### src/rtl/sysid_arbiter.sv
// Round-robin two-master read arbiter in front of the combinational sysid slave.
// Define SYSID_ARB_BOOTCHECK_EN to add the post-reset ID/timestamp check sequencer.
module sysid_arbiter #(
    parameter logic [31:0] EXPECT_ID = 32'd0,
    parameter logic [31:0] EXPECT_TS = 32'd1412490851
) (
    input  logic        clock,
    input  logic        reset_n,
    input  logic        m0_address,
    input  logic        m0_read,
    output logic        m0_waitrequest,
    output logic [31:0] m0_readdata,
    output logic        m0_readdatavalid,
    input  logic        m1_address,
    input  logic        m1_read,
    output logic        m1_waitrequest,
    output logic [31:0] m1_readdata,
    output logic        m1_readdatavalid,
    output logic        s_address,
    input  logic [31:0] s_readdata,
    output logic        check_done,
    output logic        check_fail
);

    typedef enum logic [1:0] {
        CHK_ID = 2'd0,
        CHK_TS = 2'd1,
        DONE   = 2'd2
    } state_t;

    state_t state;
    logic   last_grant;  // index of the master granted most recently
    logic   grant0;
    logic   grant1;

`ifdef SYSID_ARB_BOOTCHECK_EN
    state_t next_state;
    logic   id_bad;

    always_ff @(posedge clock or negedge reset_n) begin
        if (!reset_n) begin
            state      <= CHK_ID;
            id_bad     <= 1'b0;
            check_fail <= 1'b0;
        end else begin
            state <= next_state;
            if (state == CHK_ID)
                id_bad <= (s_readdata != EXPECT_ID);
            if (state == CHK_TS)
                check_fail <= id_bad | (s_readdata != EXPECT_TS);
        end
    end

    // NOTE: defaults first so every path assigns next_state and no latch is inferred.
    always_comb begin
        next_state = state;
        case (state)
            CHK_ID:  next_state = CHK_TS;
            CHK_TS:  next_state = DONE;
            default: next_state = DONE;
        endcase
    end
`else
    assign state      = DONE;
    assign check_fail = 1'b0;
`endif

    assign check_done = (state == DONE);

    // Gating with reset_n keeps both masters stalled while reset is held.
    always_comb begin
        grant0 = 1'b0;
        grant1 = 1'b0;
        if (reset_n && state == DONE) begin
            grant0 = m0_read && (!m1_read || last_grant);
            grant1 = m1_read && (!m0_read || !last_grant);
        end
    end

    assign m0_waitrequest = !grant0;
    assign m1_waitrequest = !grant1;

    always_comb begin
        s_address = 1'b0;
        case (state)
            CHK_ID:  s_address = 1'b0;
            CHK_TS:  s_address = 1'b1;
            default: s_address = grant0 ? m0_address : (grant1 ? m1_address : 1'b0);
        endcase
    end

    // NOTE: sequential state uses non-blocking assignments so all registers sample pre-edge values.
    always_ff @(posedge clock or negedge reset_n) begin
        if (!reset_n) begin
            last_grant       <= 1'b1;
            m0_readdata      <= 32'd0;
            m1_readdata      <= 32'd0;
            m0_readdatavalid <= 1'b0;
            m1_readdatavalid <= 1'b0;
        end else begin
            m0_readdatavalid <= grant0;
            m1_readdatavalid <= grant1;
            if (grant0) begin
                m0_readdata <= s_readdata;
                last_grant  <= 1'b0;
            end
            if (grant1) begin
                m1_readdata <= s_readdata;
                last_grant  <= 1'b1;
            end
        end
    end

endmodule
### config.mk
export PLATFORM = asap7
export DESIGN_NAME = sysid_arbiter
export DESIGN_NICKNAME = d
export VERILOG_FILES = /design/src/rtl/sysid_arbiter.sv
export SDC_FILE = /design/constraint.sdc
export NUM_CORES = 1
export LEC_CHECK = 0
export ABC_AREA = 1
export BUFFER_PORTS_ARGS = -buffer_cell BUFx4_ASAP7_75t_R
export CAP_MARGIN = 10
export CORE_AREA = 1 1 12.3 12.5
export CORNER = BC
export DETAILED_ROUTE_END_ITERATION = 6
export DIE_AREA = 0 0 13.3 13.5
export PLACE_DENSITY = 0.73
export SLEW_MARGIN = 20
export SYNTH_ARGS = -nofsm -noshare
export SYNTH_HDL_FRONTEND = slang
export SYNTH_SLANG_ARGS = --single-unit
### constraint.sdc
# times in ps, capacitances in fF
create_clock -name clock -period 472 [get_ports clock]
set_clock_uncertainty 15 [all_clocks]
set_input_delay 23.6 -clock clock [delete_from_list [all_inputs] [get_ports clock]]
set_output_delay 23.6 -clock clock [all_outputs]
set_load 2 [all_outputs]
# Word-level counts from Yosys, hierarchy flattened
# Index checks and enable logic that the tools add are counted.
[word_totals]
ff_bits = 67
[op_classes]
mux = 6
reduce_logical = 10
[op_table]
columns = ["op", "n"]
rows = [
  ["$mux W1", 6],
  ["$logic_not A1 Y1", 5],
  ["$logic_and A1 B1 Y1", 2],
  ["$logic_or A1 B1 Y1", 2],
  ["$reduce_bool A2 Y1", 1],
]

# Logic depth before layout (Yosys ltp)
# Gate-level depths: netlist of run 1.
[depth]
depth_word = 6
ltp_mapped = 5

# Least setup slack after synthesis of run 1
# OpenSTA, ideal clock, no wires.
[synth_timing]
kind = "reg2reg"
startpoint = "register last_grant"
endpoint = "register m0_readdata[10]"
t_arrival_ps = 135.2
setup_ps = 15.0
path_stages_with_launch = 5
synth_period_minus_slack_ps = 165.2
t_required_ps = 442.0
slack_ps = 306.8
cell_sequence = "DFFASRHQNx1 -> NAND2x2 -> BUFx2 -> NAND3x1 -> NAND2x1"
[synth_between]
elab_chain_len = 3
[synth_lines]
columns = ["item", "line", "rtl"]
rows = [
  ["start, declared", "32", "logic last_grant;"],
  ["start signal, assigned", "95", "last_grant <= 1'b1;"],
  ["start signal, assigned", "105", "last_grant <= 1'b0;"],
  ["start signal, assigned", "109", "last_grant <= 1'b1;"],
  ["$logic_or A1 B1 Y1", "75", "grant0 = m0_read && (!m1_read || last_grant);"],
  ["$logic_and A1 B1 Y1", "75", ""],
  ["$mux W1", "74", "if (reset_n && state == DONE) begin"],
  ["end signal, assigned", "104", "m0_readdata <= s_readdata;"],
  ["end, declared", "12", "output logic [31:0] m0_readdata,"],
]
# No other way between the ends.
# A chain may end at the register's enable or synchronous reset.

# Final worst setup path of run 1
[layout_timing]
startpoint = "input port reset_n"
endpoint = "output port m1_waitrequest"
[layout_between]
elab_chain_len = 2
[layout_lines]
columns = ["item", "line", "rtl"]
rows = [
  ["start, declared", "8", "input logic reset_n,"],
  ["$mux W1", "74", ""],
  ["net grant1", "34", "logic grant1;"],
  ["$logic_not A1 Y1", "81", "assign m1_waitrequest = !grant1;"],
  ["end, declared", "16", "output logic m1_waitrequest,"],
]
# The timed path passes the listed nets, and every way through them passes these cells.

==> results of run 1 <==
==> power groups by stage <==
stage	clock network (W)	registers, W	logic (W)
after floorplan	0	0.000256	0.000180
after global placement	0	0.000258	0.000283
after detailed placement	0	0.000258	0.000284
after CTS	0.000177	0.000253	0.000298
after global routing	0.000183	0.000255	0.000310
final	0.000175	0.000253	0.000295
==> cell usage in the layout, fill, tap and decap left out, drive strengths merged <==
master and n:
AO21 1, AOI21 32, BUF 191, DFFASRHQN 67, INV 73, NAND2 37
NAND3 34, NOR2 36, NOR3 32, OAI21 32, TIEHI 68, TIELO 1
==> logic make-up after synthesis <==
group,after synthesis
AND/OR/NAND/NOR,139
other,2
flip-flops,67
AO/OA/AOI/OAI,65
buffers and inverters,99
==> area by class of cell <==
cell class,instances,area share
sequential,67,0.330
multi-input combinational,204,0.323
timing repair buffer,176,0.208
tap,84,0.0319
inverter,73,0.0427
clock buffer,15,0.0252
tie,69,0.0393
==> synth_stat cells <==
| master | number | area [sq um] |
|---|---|---|
| TIELOx1 | 1 | 0.0437 |
| AO21x1 | 1 | 0.0875 |
| DFFASRHQNx1 | 67 | 25.4 |
| NOR3x1 | 32 | 5.13 |
| NAND2x2 | 4 | 0.583 |
| NOR2x2 | 1 | 0.146 |
| BUFx2 | 8 | 0.583 |
| NOR2x1 | 35 | 3.06 |
| BUFx4f | 6 | 0.700 |
| INVx2 | 2 | 0.117 |
| INVx1 | 69 | 3.02 |
| TIEHIx1 | 1 | 0.0437 |
| AOI21x1 | 32 | 3.73 |
| NAND3x1 | 34 | 5.45 |
| BUFx3 | 9 | 0.787 |
| BUFx6f | 3 | 0.437 |
| NAND2x1 | 33 | 2.89 |
| INVx3 | 2 | 0.146 |
| OAI21x1 | 32 | 3.73 |
==> worst register-to-register path: cells and delay by family (launching register included) <==
kind,cells,stage delay (ps)
flip-flops,1,60
AO/OA/AOI/OAI,1,35
AND/OR/NAND/NOR,2,80
buffers and inverters,1,17
==> sequential cells by signal, summed over array words and instances, names as in the netlist <==
register / cells
m0_readdatavalid: 1
last_grant: 1
m0_readdata: 32
m1_readdatavalid: 1
m1_readdata: 32
==> routing by layer <==
metal  wire length (microns)  GRT usage  vias to the layer above  part of all wire
M2                       449      0.183                     2247              0.37
M7                         0          0                        -                 0
M6                         0          0                        0                 0
M5                        45     0.0255                        0             0.037
M4                       118     0.0353                       66             0.097
M1                         -          -                     1535                 -
M3                       602      0.181                      219              0.50
==> worst paths after layout <==
path | from | to | slack, ps | cells after the start
worst min register to register | m0_readdata[17] | m0_readdata[17] | 31 | 3
worst min-delay path | reset_n | m0_readdatavalid | 3 | 3
worst max-delay path | reset_n | m1_waitrequest | 161 | 8
min in group clock | s_readdata[27] | m1_readdata[27] | 9 | 5
max in group asynchronous | reset_n | last_grant | 364 | 3
worst max register to register | last_grant | m1_readdata[23] | 251 | 4
==> stage by stage <==
| stage | hold slack [ps] | util |
|---|---|---|
| 6_report | 2.71 | 0.603 |
| 5_1_grt | 4.39 | 0.603 |
| 4_1_cts | 6.80 | 0.603 |
| 3_5_place_dp | 30.5 | 0.550 |
| 3_3_place_gp | 30.4 | 0.550 |
| 2_1_floorplan | -17.2 | - |
==> flow_summary_export.csv, run 1 <==
group,metric,value,unit
timing,tightest_slew,169,ps
setup_path,cp_slowest_stage_delay,57,ps
floorplanning,pin_count,109,
setup_path,crit_buf_inv,6,
layout,seq_area,25.4,sq um
hold_path,hold_path.class,"input pin to async pin",
layout,nets,638,
clock_tree,cts_resized,0,
synthesis,syn_area_per_cell,0.151,sq um
setup_path,cp-start-kind,"input pin",
timing,tns,0,ps
floorplanning,core,127,sq um
clock_tree,clk_latency,46,ps
synthesis,synth_cells,372,
floorplanning,die_y,13.5,microns
synthesis,synthAdderAreaFrac,0,
clock_tree,cts.sinks,67,
synthesis,synth_xor_area_frac,0,
synthesis,synth_compound_area_frac,0.135,
layout,drive_above_1_share,0.331,
pwr,comb_power_share,0.408,
clock_tree,clock_path_buffers,2,
timing,rsz0062_at_grt,"false",
timing,maxSlewHeadroom,0.473,
synthesis,synth_seq_cells,67,
pwr,pwr-share-seq,0.350,
clock_tree,cts.clk_slew.worst_paths,16,ps
global_route,grt_pass1_vias,4066,
setup_path,end_kind,"primary output",
clock_tree,cts_made_buffers,9,
pwr,power.density,9420,nW/um^2
layout,multi_input_area,24.8,sq um
floorplanning,die_w,13.3,microns
clock_tree,cts_root_buf,"BUFx4",
setup_path,worst-setup-path-type,"input pin to primary output",
routing,dr_total_vias,4067,
pwr,total_power,0.000724,W
global_route,grt_usage,0.0869,
setup_path,cp_max_fo,63,
synthesis,synthSimpleGateAreaFrac,0.308,
setup_path,crit_path_cell_trace,"BUFx2 > BUFx2 > BUFx4 > NAND2x2 > BUFx3 > NOR2x1 > INVx1 > BUFx4",
layout,area_growth,37.0,%
pwr,p_switching,0.000253,W
pwr,p_leak,36.1,nW
timing,fin_ws,161,ps
floorplanning,row_count,42,
clock_tree,postCtsSetupRepairBufs,0,
global_route,grt_overflow_total,0,
layout,n_fill_cell,672,
routing,avgRoutedWirePerCell,1.77,microns
timing,fmax,3.21,GHz
outcome,outcome,"complete, no violations",
pwr,ir_drop,4510,uV
layout,diodes,0,
clock_tree,postCtsHoldBufs,67,
routing,vias_per_cell,5.91,
global_route,grt_max_degree,64,
timing,maxSlewViolCount,0,
routing,wirelength,1220,microns
setup_path,cp_top_family,"buffers and inverters",
synthesis,yosys_warnings,1,
pwr,internal_power,0.000471,W
timing,fin_crit_sh,0.659,
routing,first_pass_iters,3,
synthesis,synth_cell_types,19,
placement,place_congestion,0.514,
floorplanning,start_util,0.440,
routing,drtIter0Drc,35,
placement,io_buffers,106,
routing,drc_errors,0,
placement,dpl.cell_count,606,
pwr,switching_share,0.350,
clock_tree,cts_tree,"done",
synthesis,netlist_area,56.1,sq um
timing,fin_crit,311,ps
floorplanning,die-area,180,sq um
setup_path,crit_arrival,272,ps
layout,fin_cells,688,
timing,hold_violations,0,
synthesis,synth_comb_area_leader,"simple AND/OR/NAND/NOR gates",
clock_tree,cts_max_level,3,
run,cap_violations,0,
setup_path,worst_ep_required_time,433,ps
placement,dp_hpwl,812,microns
placement,dpl_worst_slack,199,ps
synthesis,yosysSeqAreaShare,0.453,
placement,dpl-instance-area,70.0,sq um
pwr,clkPwrFrac,0.242,
timing,setup_violations,0,
layout,final_area,76.9,sq um
global_route,grt_pass1_wl,1990,microns
setup_path,crit_slowest_cell,"BUFx3",
routing,antenna_left,0,
Power figures use the tool's default switching activity.
==> run 2, diff against run 1 <==
- PLACE_DENSITY: 0.73 -> 0.76
- clock period: 472 -> 270 ps (I/O delays scaled with it)
==> run 2 against run 1 <==
Clock power grew 59%. Die area stayed put. Combinational power rose by 85%. Core utilization is 4.3 points higher. Sequential cell count did not move. First-iteration DRC count grew to 3.1 times the previous value. Final area rose by 7.1%.
==> flow_summary_export.csv, run 2 (synthesized netlist as in run 1, its figures left out) <==
group,metric,value,unit
setup_path,reg2reg_slack,60,ps
clock_tree,postCtsSetupRepairBufs,0,
placement,io_buffers,106,
setup_path,startpoint,"last_grant",
global_route,grt_usage,0.0945,
pwr,power.density,15400,nW/um^2
outcome,outcome,"complete, no violations",
routing,first_pass_iters,3,
routing,drtIter0Drc,107,
clock_tree,cts_resized,0,
global_route,grt_max_degree,53,
setup_path,crit_arrival,215,ps
routing,dr_total_vias,4511,
hold_path,worstHoldStart,"s_readdata[2]",
timing,maxSlewHeadroom,0.511,
floorplanning,row_count,42,
routing,drc_errors,0,
hold_path,hold_path.class,"input pin to flip-flop",
layout,drive_above_1_share,0.404,
timing,fin_crit_sh,0.901,
routing,vias_per_cell,5.92,
timing,fmax,4.11,GHz
setup_path,cp_top_family,"simple AND/OR/NAND/NOR gates",
timing,maxSlewViolCount,0,
timing,tightest_slew,156,ps
placement,place_congestion,0.524,
clock_tree,cts_made_buffers,9,
timing,tns,0,ps
layout,area_growth,46.7,%
floorplanning,die_w,13.3,microns
setup_path,worst_ep_required_time,242,ps
setup_path,end_kind,"primary output",
routing,antenna_left,0,
floorplanning,die-area,180,sq um
routing,wl_m4,122,microns
clock_tree,clk_latency,45,ps
layout,n_fill_cell,599,
global_route,grt_pass1_vias,4429,
timing,hold_slack,1.50,ps
timing,fin_crit,243,ps
floorplanning,start_util,0.440,
global_route,grt_pass1_wl,2170,microns
layout,reg.largest.list,"m0_readdata (32), m1_readdata (32)",
pwr,ir_drop,6970,uV
timing,rsz0062_at_grt,"false",
layout,multi_input_area,24.8,sq um
global_route,grt_overflow_total,0,
clock_tree,clock_path_buffers,2,
routing,wirelength,1330,microns
setup_path,cp-start-kind,"flip-flop",
timing,setup_violations,0,
layout,nets,711,
setup_path,cp_max_fo,17,
run,cap_violations,0,
setup_path,rr_startpoint,"last_grant",
clock_tree,cts_max_level,3,
setup_path,crit_buf_inv,2,
floorplanning,core,127,sq um
routing,drt-m2-wl,473,microns
floorplanning,pin_count,109,
setup_path,worst-setup-path-type,"flip-flop to primary output",
clock_tree,cts.sinks,67,
layout,final_common_cell,"BUFx2",
setup_path,cp_slowest_stage_delay,60,ps
routing,route.m3.wl,673,microns
clock_tree,cts_tree,"done",
setup_path,crit_slowest_cell,"DFFASRHQNx1",
clock_tree,cts_root_buf,"BUFx4",
setup_path,crit_path_cell_trace,"INVx2 > NAND2x2 > NAND3x1 > NAND2x1 > BUFx4",
placement,dp_hpwl,881,microns
timing,hold_violations,0,
clock_tree,cts.clk_slew.worst_paths,16,ps
routing,avgRoutedWirePerCell,1.74,microns
layout,seq_area,25.4,sq um
pwr,p_leak,40.2,nW
layout,diodes,0,
floorplanning,die_y,13.5,microns
layout,final_cell_mix,"BUFx2 (134), BUFx4 (115), INVx1 (69)",
run 2: routing by layer:
metal  up-vias  part of all wire  global-route usage
M7           -                 0                   0
M3         286              0.51               0.195
M4          67             0.092              0.0263
M6           0                 0                   0
M2        2476              0.36               0.206
M1        1682                 -                   -
M5           0             0.044              0.0365
run 2: worst min-delay path: cells and delay by family:
kind / cells / cell delay [ps]
buf+inv: 3 / 43
simple gates: 2 / 17
run 2: final timing paths:
| path | endpoint | cells after the start |
|---|---|---|
| min | m1_readdata[2] | 5 |
| max reg2reg | m1_readdata[27] | 5 |
| min reg2reg | m0_readdata[11] | 3 |
| min in group asynchronous | m1_readdata[29] | 4 |
| max | s_address | 5 |
| max in group asynchronous | m0_readdata[31] | 4 |
run 2: timing repair:
item                                    4_1_cts  5_1_grt
hold endpoints to repair                     80        4
endpoints found under the setup margin        0        0
hold buffers                                127        4
run 2: layout make-up:
class / instances / share of cell area
clock buffers: 15 / 0.0202
clock inverters: 1 / 0.000886
inverters: 73 / 0.0399
multi-input cells: 204 / 0.302
flip-flops and latches: 67 / 0.309
well taps: 84 / 0.0298
tie cells: 69 / 0.0367
repair buffers: 249 / 0.262
run 2: power breakdown:
part | switching [W] | internal, W | total, W
Combinational | 0.000302 | 0.000244 | 0.000546
Clock | 0.000133 | 0.000145 | 0.000278
Sequential | 0.0000235 | 0.000419 | 0.000443
Total | 0.000458 | 0.000808 | 0.00127
run 2: stage by stage:
| stage | setup slack (ps) | power, W | cells | util | area [sq um] |
|---|---|---|---|---|---|
| finish | 26.6 | 0.00127 | 762 | 0.646 | 82.3 |
| global route | 22.5 | 0.00131 | 762 | 0.646 | 82.3 |
| CTS | 30.5 | 0.00127 | 758 | 0.644 | 82.0 |
| detailed placement | 65.4 | 0.000957 | 615 | 0.557 | 71.0 |
| global placement | 67.4 | 0.000952 | 615 | 0.557 | 71.0 |
| floorplan | 105 | 0.000763 | 439 | - | 59.0 |
==> run 3, diff against run 2 <==
- MAX_ROUTING_LAYER: default -> M5
==> run 3 against run 2 <==
Final cell count fell by 0.26%. Clock power rose by 10%. Routed wire length rose by 1.7%. Via count did not move.
==> flow_summary_export.csv, run 3 (synthesized netlist as in run 1, its figures left out) <==
group,metric,value,unit
setup_path,worst-setup-path-type,"flip-flop to primary output",
global_route,grt_pass1_wl,2190,microns
timing,fin_crit,240,ps
setup_path,crit_arrival,211,ps
routing,wirelength,1350,microns
layout,seq_area,25.4,sq um
timing,tns,0,ps
pwr,ir_drop,8420,uV
floorplanning,core,127,sq um
floorplanning,row_count,42,
clock_tree,cts_root_buf,"BUFx4",
floorplanning,die_w,13.3,microns
placement,dpl.cell_count,615,
routing,drtIter0Drc,80,
timing,rsz0062_at_grt,"false",
timing,hold_violations,0,
routing,avgRoutedWirePerCell,1.78,microns
setup_path,crit_path_cell_trace,"NAND2x2 > BUFx6f > NAND3x1 > NAND2x1 > BUFx4",
run,cap_violations,0,
layout,final_cell_mix,"BUFx2 (132), BUFx4 (115), INVx1 (69)",
placement,dp_hpwl,876,microns
timing,tightest_slew,176,ps
routing,dr_total_vias,4511,
outcome,outcome,"complete, no violations",
timing,setup_violations,0,
clock_tree,clk_latency,46,ps
layout,reg.largest.list,"m0_readdata (32), m1_readdata (32)",
clock_tree,cts_tree,"done",
routing,drc_errors,0,
clock_tree,cts.sinks,67,
setup_path,cp_top_family,"flip-flops",
setup_path,cp-start-kind,"flip-flop",
layout,fin_cells,760,
setup_path,cp_max_fo,33,
clock_tree,clock_path_buffers,2,
placement,place_congestion,0.561,
placement,io_buffers,106,
pwr,power.density,15700,nW/um^2
global_route,grt_max_degree,53,
layout,final_common_cell,"BUFx2",
pwr,p_leak,40.4,nW
timing,maxSlewHeadroom,0.450,
routing,first_pass_iters,3,
setup_path,crit_slowest_cell,"DFFASRHQNx1",
global_route,grt_pass1_vias,4486,
setup_path,end_kind,"primary output",
clock_tree,cts_made_buffers,9,
setup_path,crit_buf_inv,2,
layout,nets,709,
layout,multi_input_area,24.8,sq um
global_route,grt_usage,0.125,
setup_path,worst_ep_required_time,242,ps
setup_path,cp_slowest_stage_delay,60,ps
floorplanning,pin_count,109,
global_route,grt_overflow_total,0,
timing,fin_crit_sh,0.889,
routing,vias_per_cell,5.94,
floorplanning,die_y,13.5,microns
clock_tree,cts.clk_slew.worst_paths,16,ps
routing,antenna_left,0,
floorplanning,die-area,180,sq um
floorplanning,start_util,0.440,
setup_path,reg2reg_slack,66,ps
timing,maxSlewViolCount,0,
clock_tree,postCtsSetupRepairBufs,0,
hold_path,hold_path.class,"input pin to flip-flop",
layout,n_fill_cell,613,
layout,drive_above_1_share,0.402,
timing,fmax,4.17,GHz
clock_tree,cts_max_level,3,
layout,area_growth,46.8,%
layout,diodes,0,
[run 3: area by class of cell]
class,instances,share of cell area
Timing Repair Buffer,247,0.260
Tie cell,69,0.0366
Sequential cell,67,0.308
Inverter,73,0.0398
Tap cell,84,0.0297
Clock buffer,16,0.0237
Multi-Input combinational cell,204,0.301
[run 3: worst paths after layout]
path | startpoint | endpoint | cells past startpoint
worst max-delay path | last_grant | s_address | 5
worst min-delay path | s_readdata[6] | m0_readdata[6] | 5
worst max register to register | last_grant | m1_readdata[26] | 5
worst min register to register | m0_readdata[2] | m0_readdata[2] | 3
max in group asynchronous | reset_n | m1_readdata[28] | 4
min in group asynchronous | reset_n | m1_readdata[2] | 4
[run 3: per-layer routing]
metal  share of wire  up-vias  global-route usage  wire length, microns
M1                 -     1678                   -                     -
M5             0.041        0              0.0381                    55
M2              0.36     2472               0.207                   480
M3              0.52      294               0.202                   699
M7                 0        -                   -                     0
M4             0.084       67              0.0236                   114
M6                 0        0                   -                     0
[run 3: tightest hold or removal path, stage by stage]
cell and delay [ps]:
BUFx2 10, BUFx4 17, BUFx2 15, NAND3x1 11
NAND2x1 6
[run 3: power by group]
part / internal (W) / leakage [nW] / switching, W
Clock: 0.000176 / 1.58 / 0.000130
Combinational: 0.000244 / 30.9 / 0.000301
Sequential: 0.000419 / 7.92 / 0.0000234
[run 3: timing repair]
action / 4_1_cts / 5_1_grt
hold buffers: 128 / 1
resized for setup: 0 / 0
hold endpoints to repair: 80 / 1
[run 3: metrics by stage]
stage	area, sq um	worst slack [ps]	utilization	hold WS [ps]	power [W]
floorplan	59.0	105	-	-27.3	0.000763
global placement	71.0	67.2	0.557	8.86	0.000952
detailed placement	71.0	63.9	0.557	8.64	0.000956
CTS	82.3	29.2	0.646	-2.76	0.00130
global route	82.4	24.1	0.647	0.546	0.00133
finish	82.4	30.0	0.647	0.329	0.00129
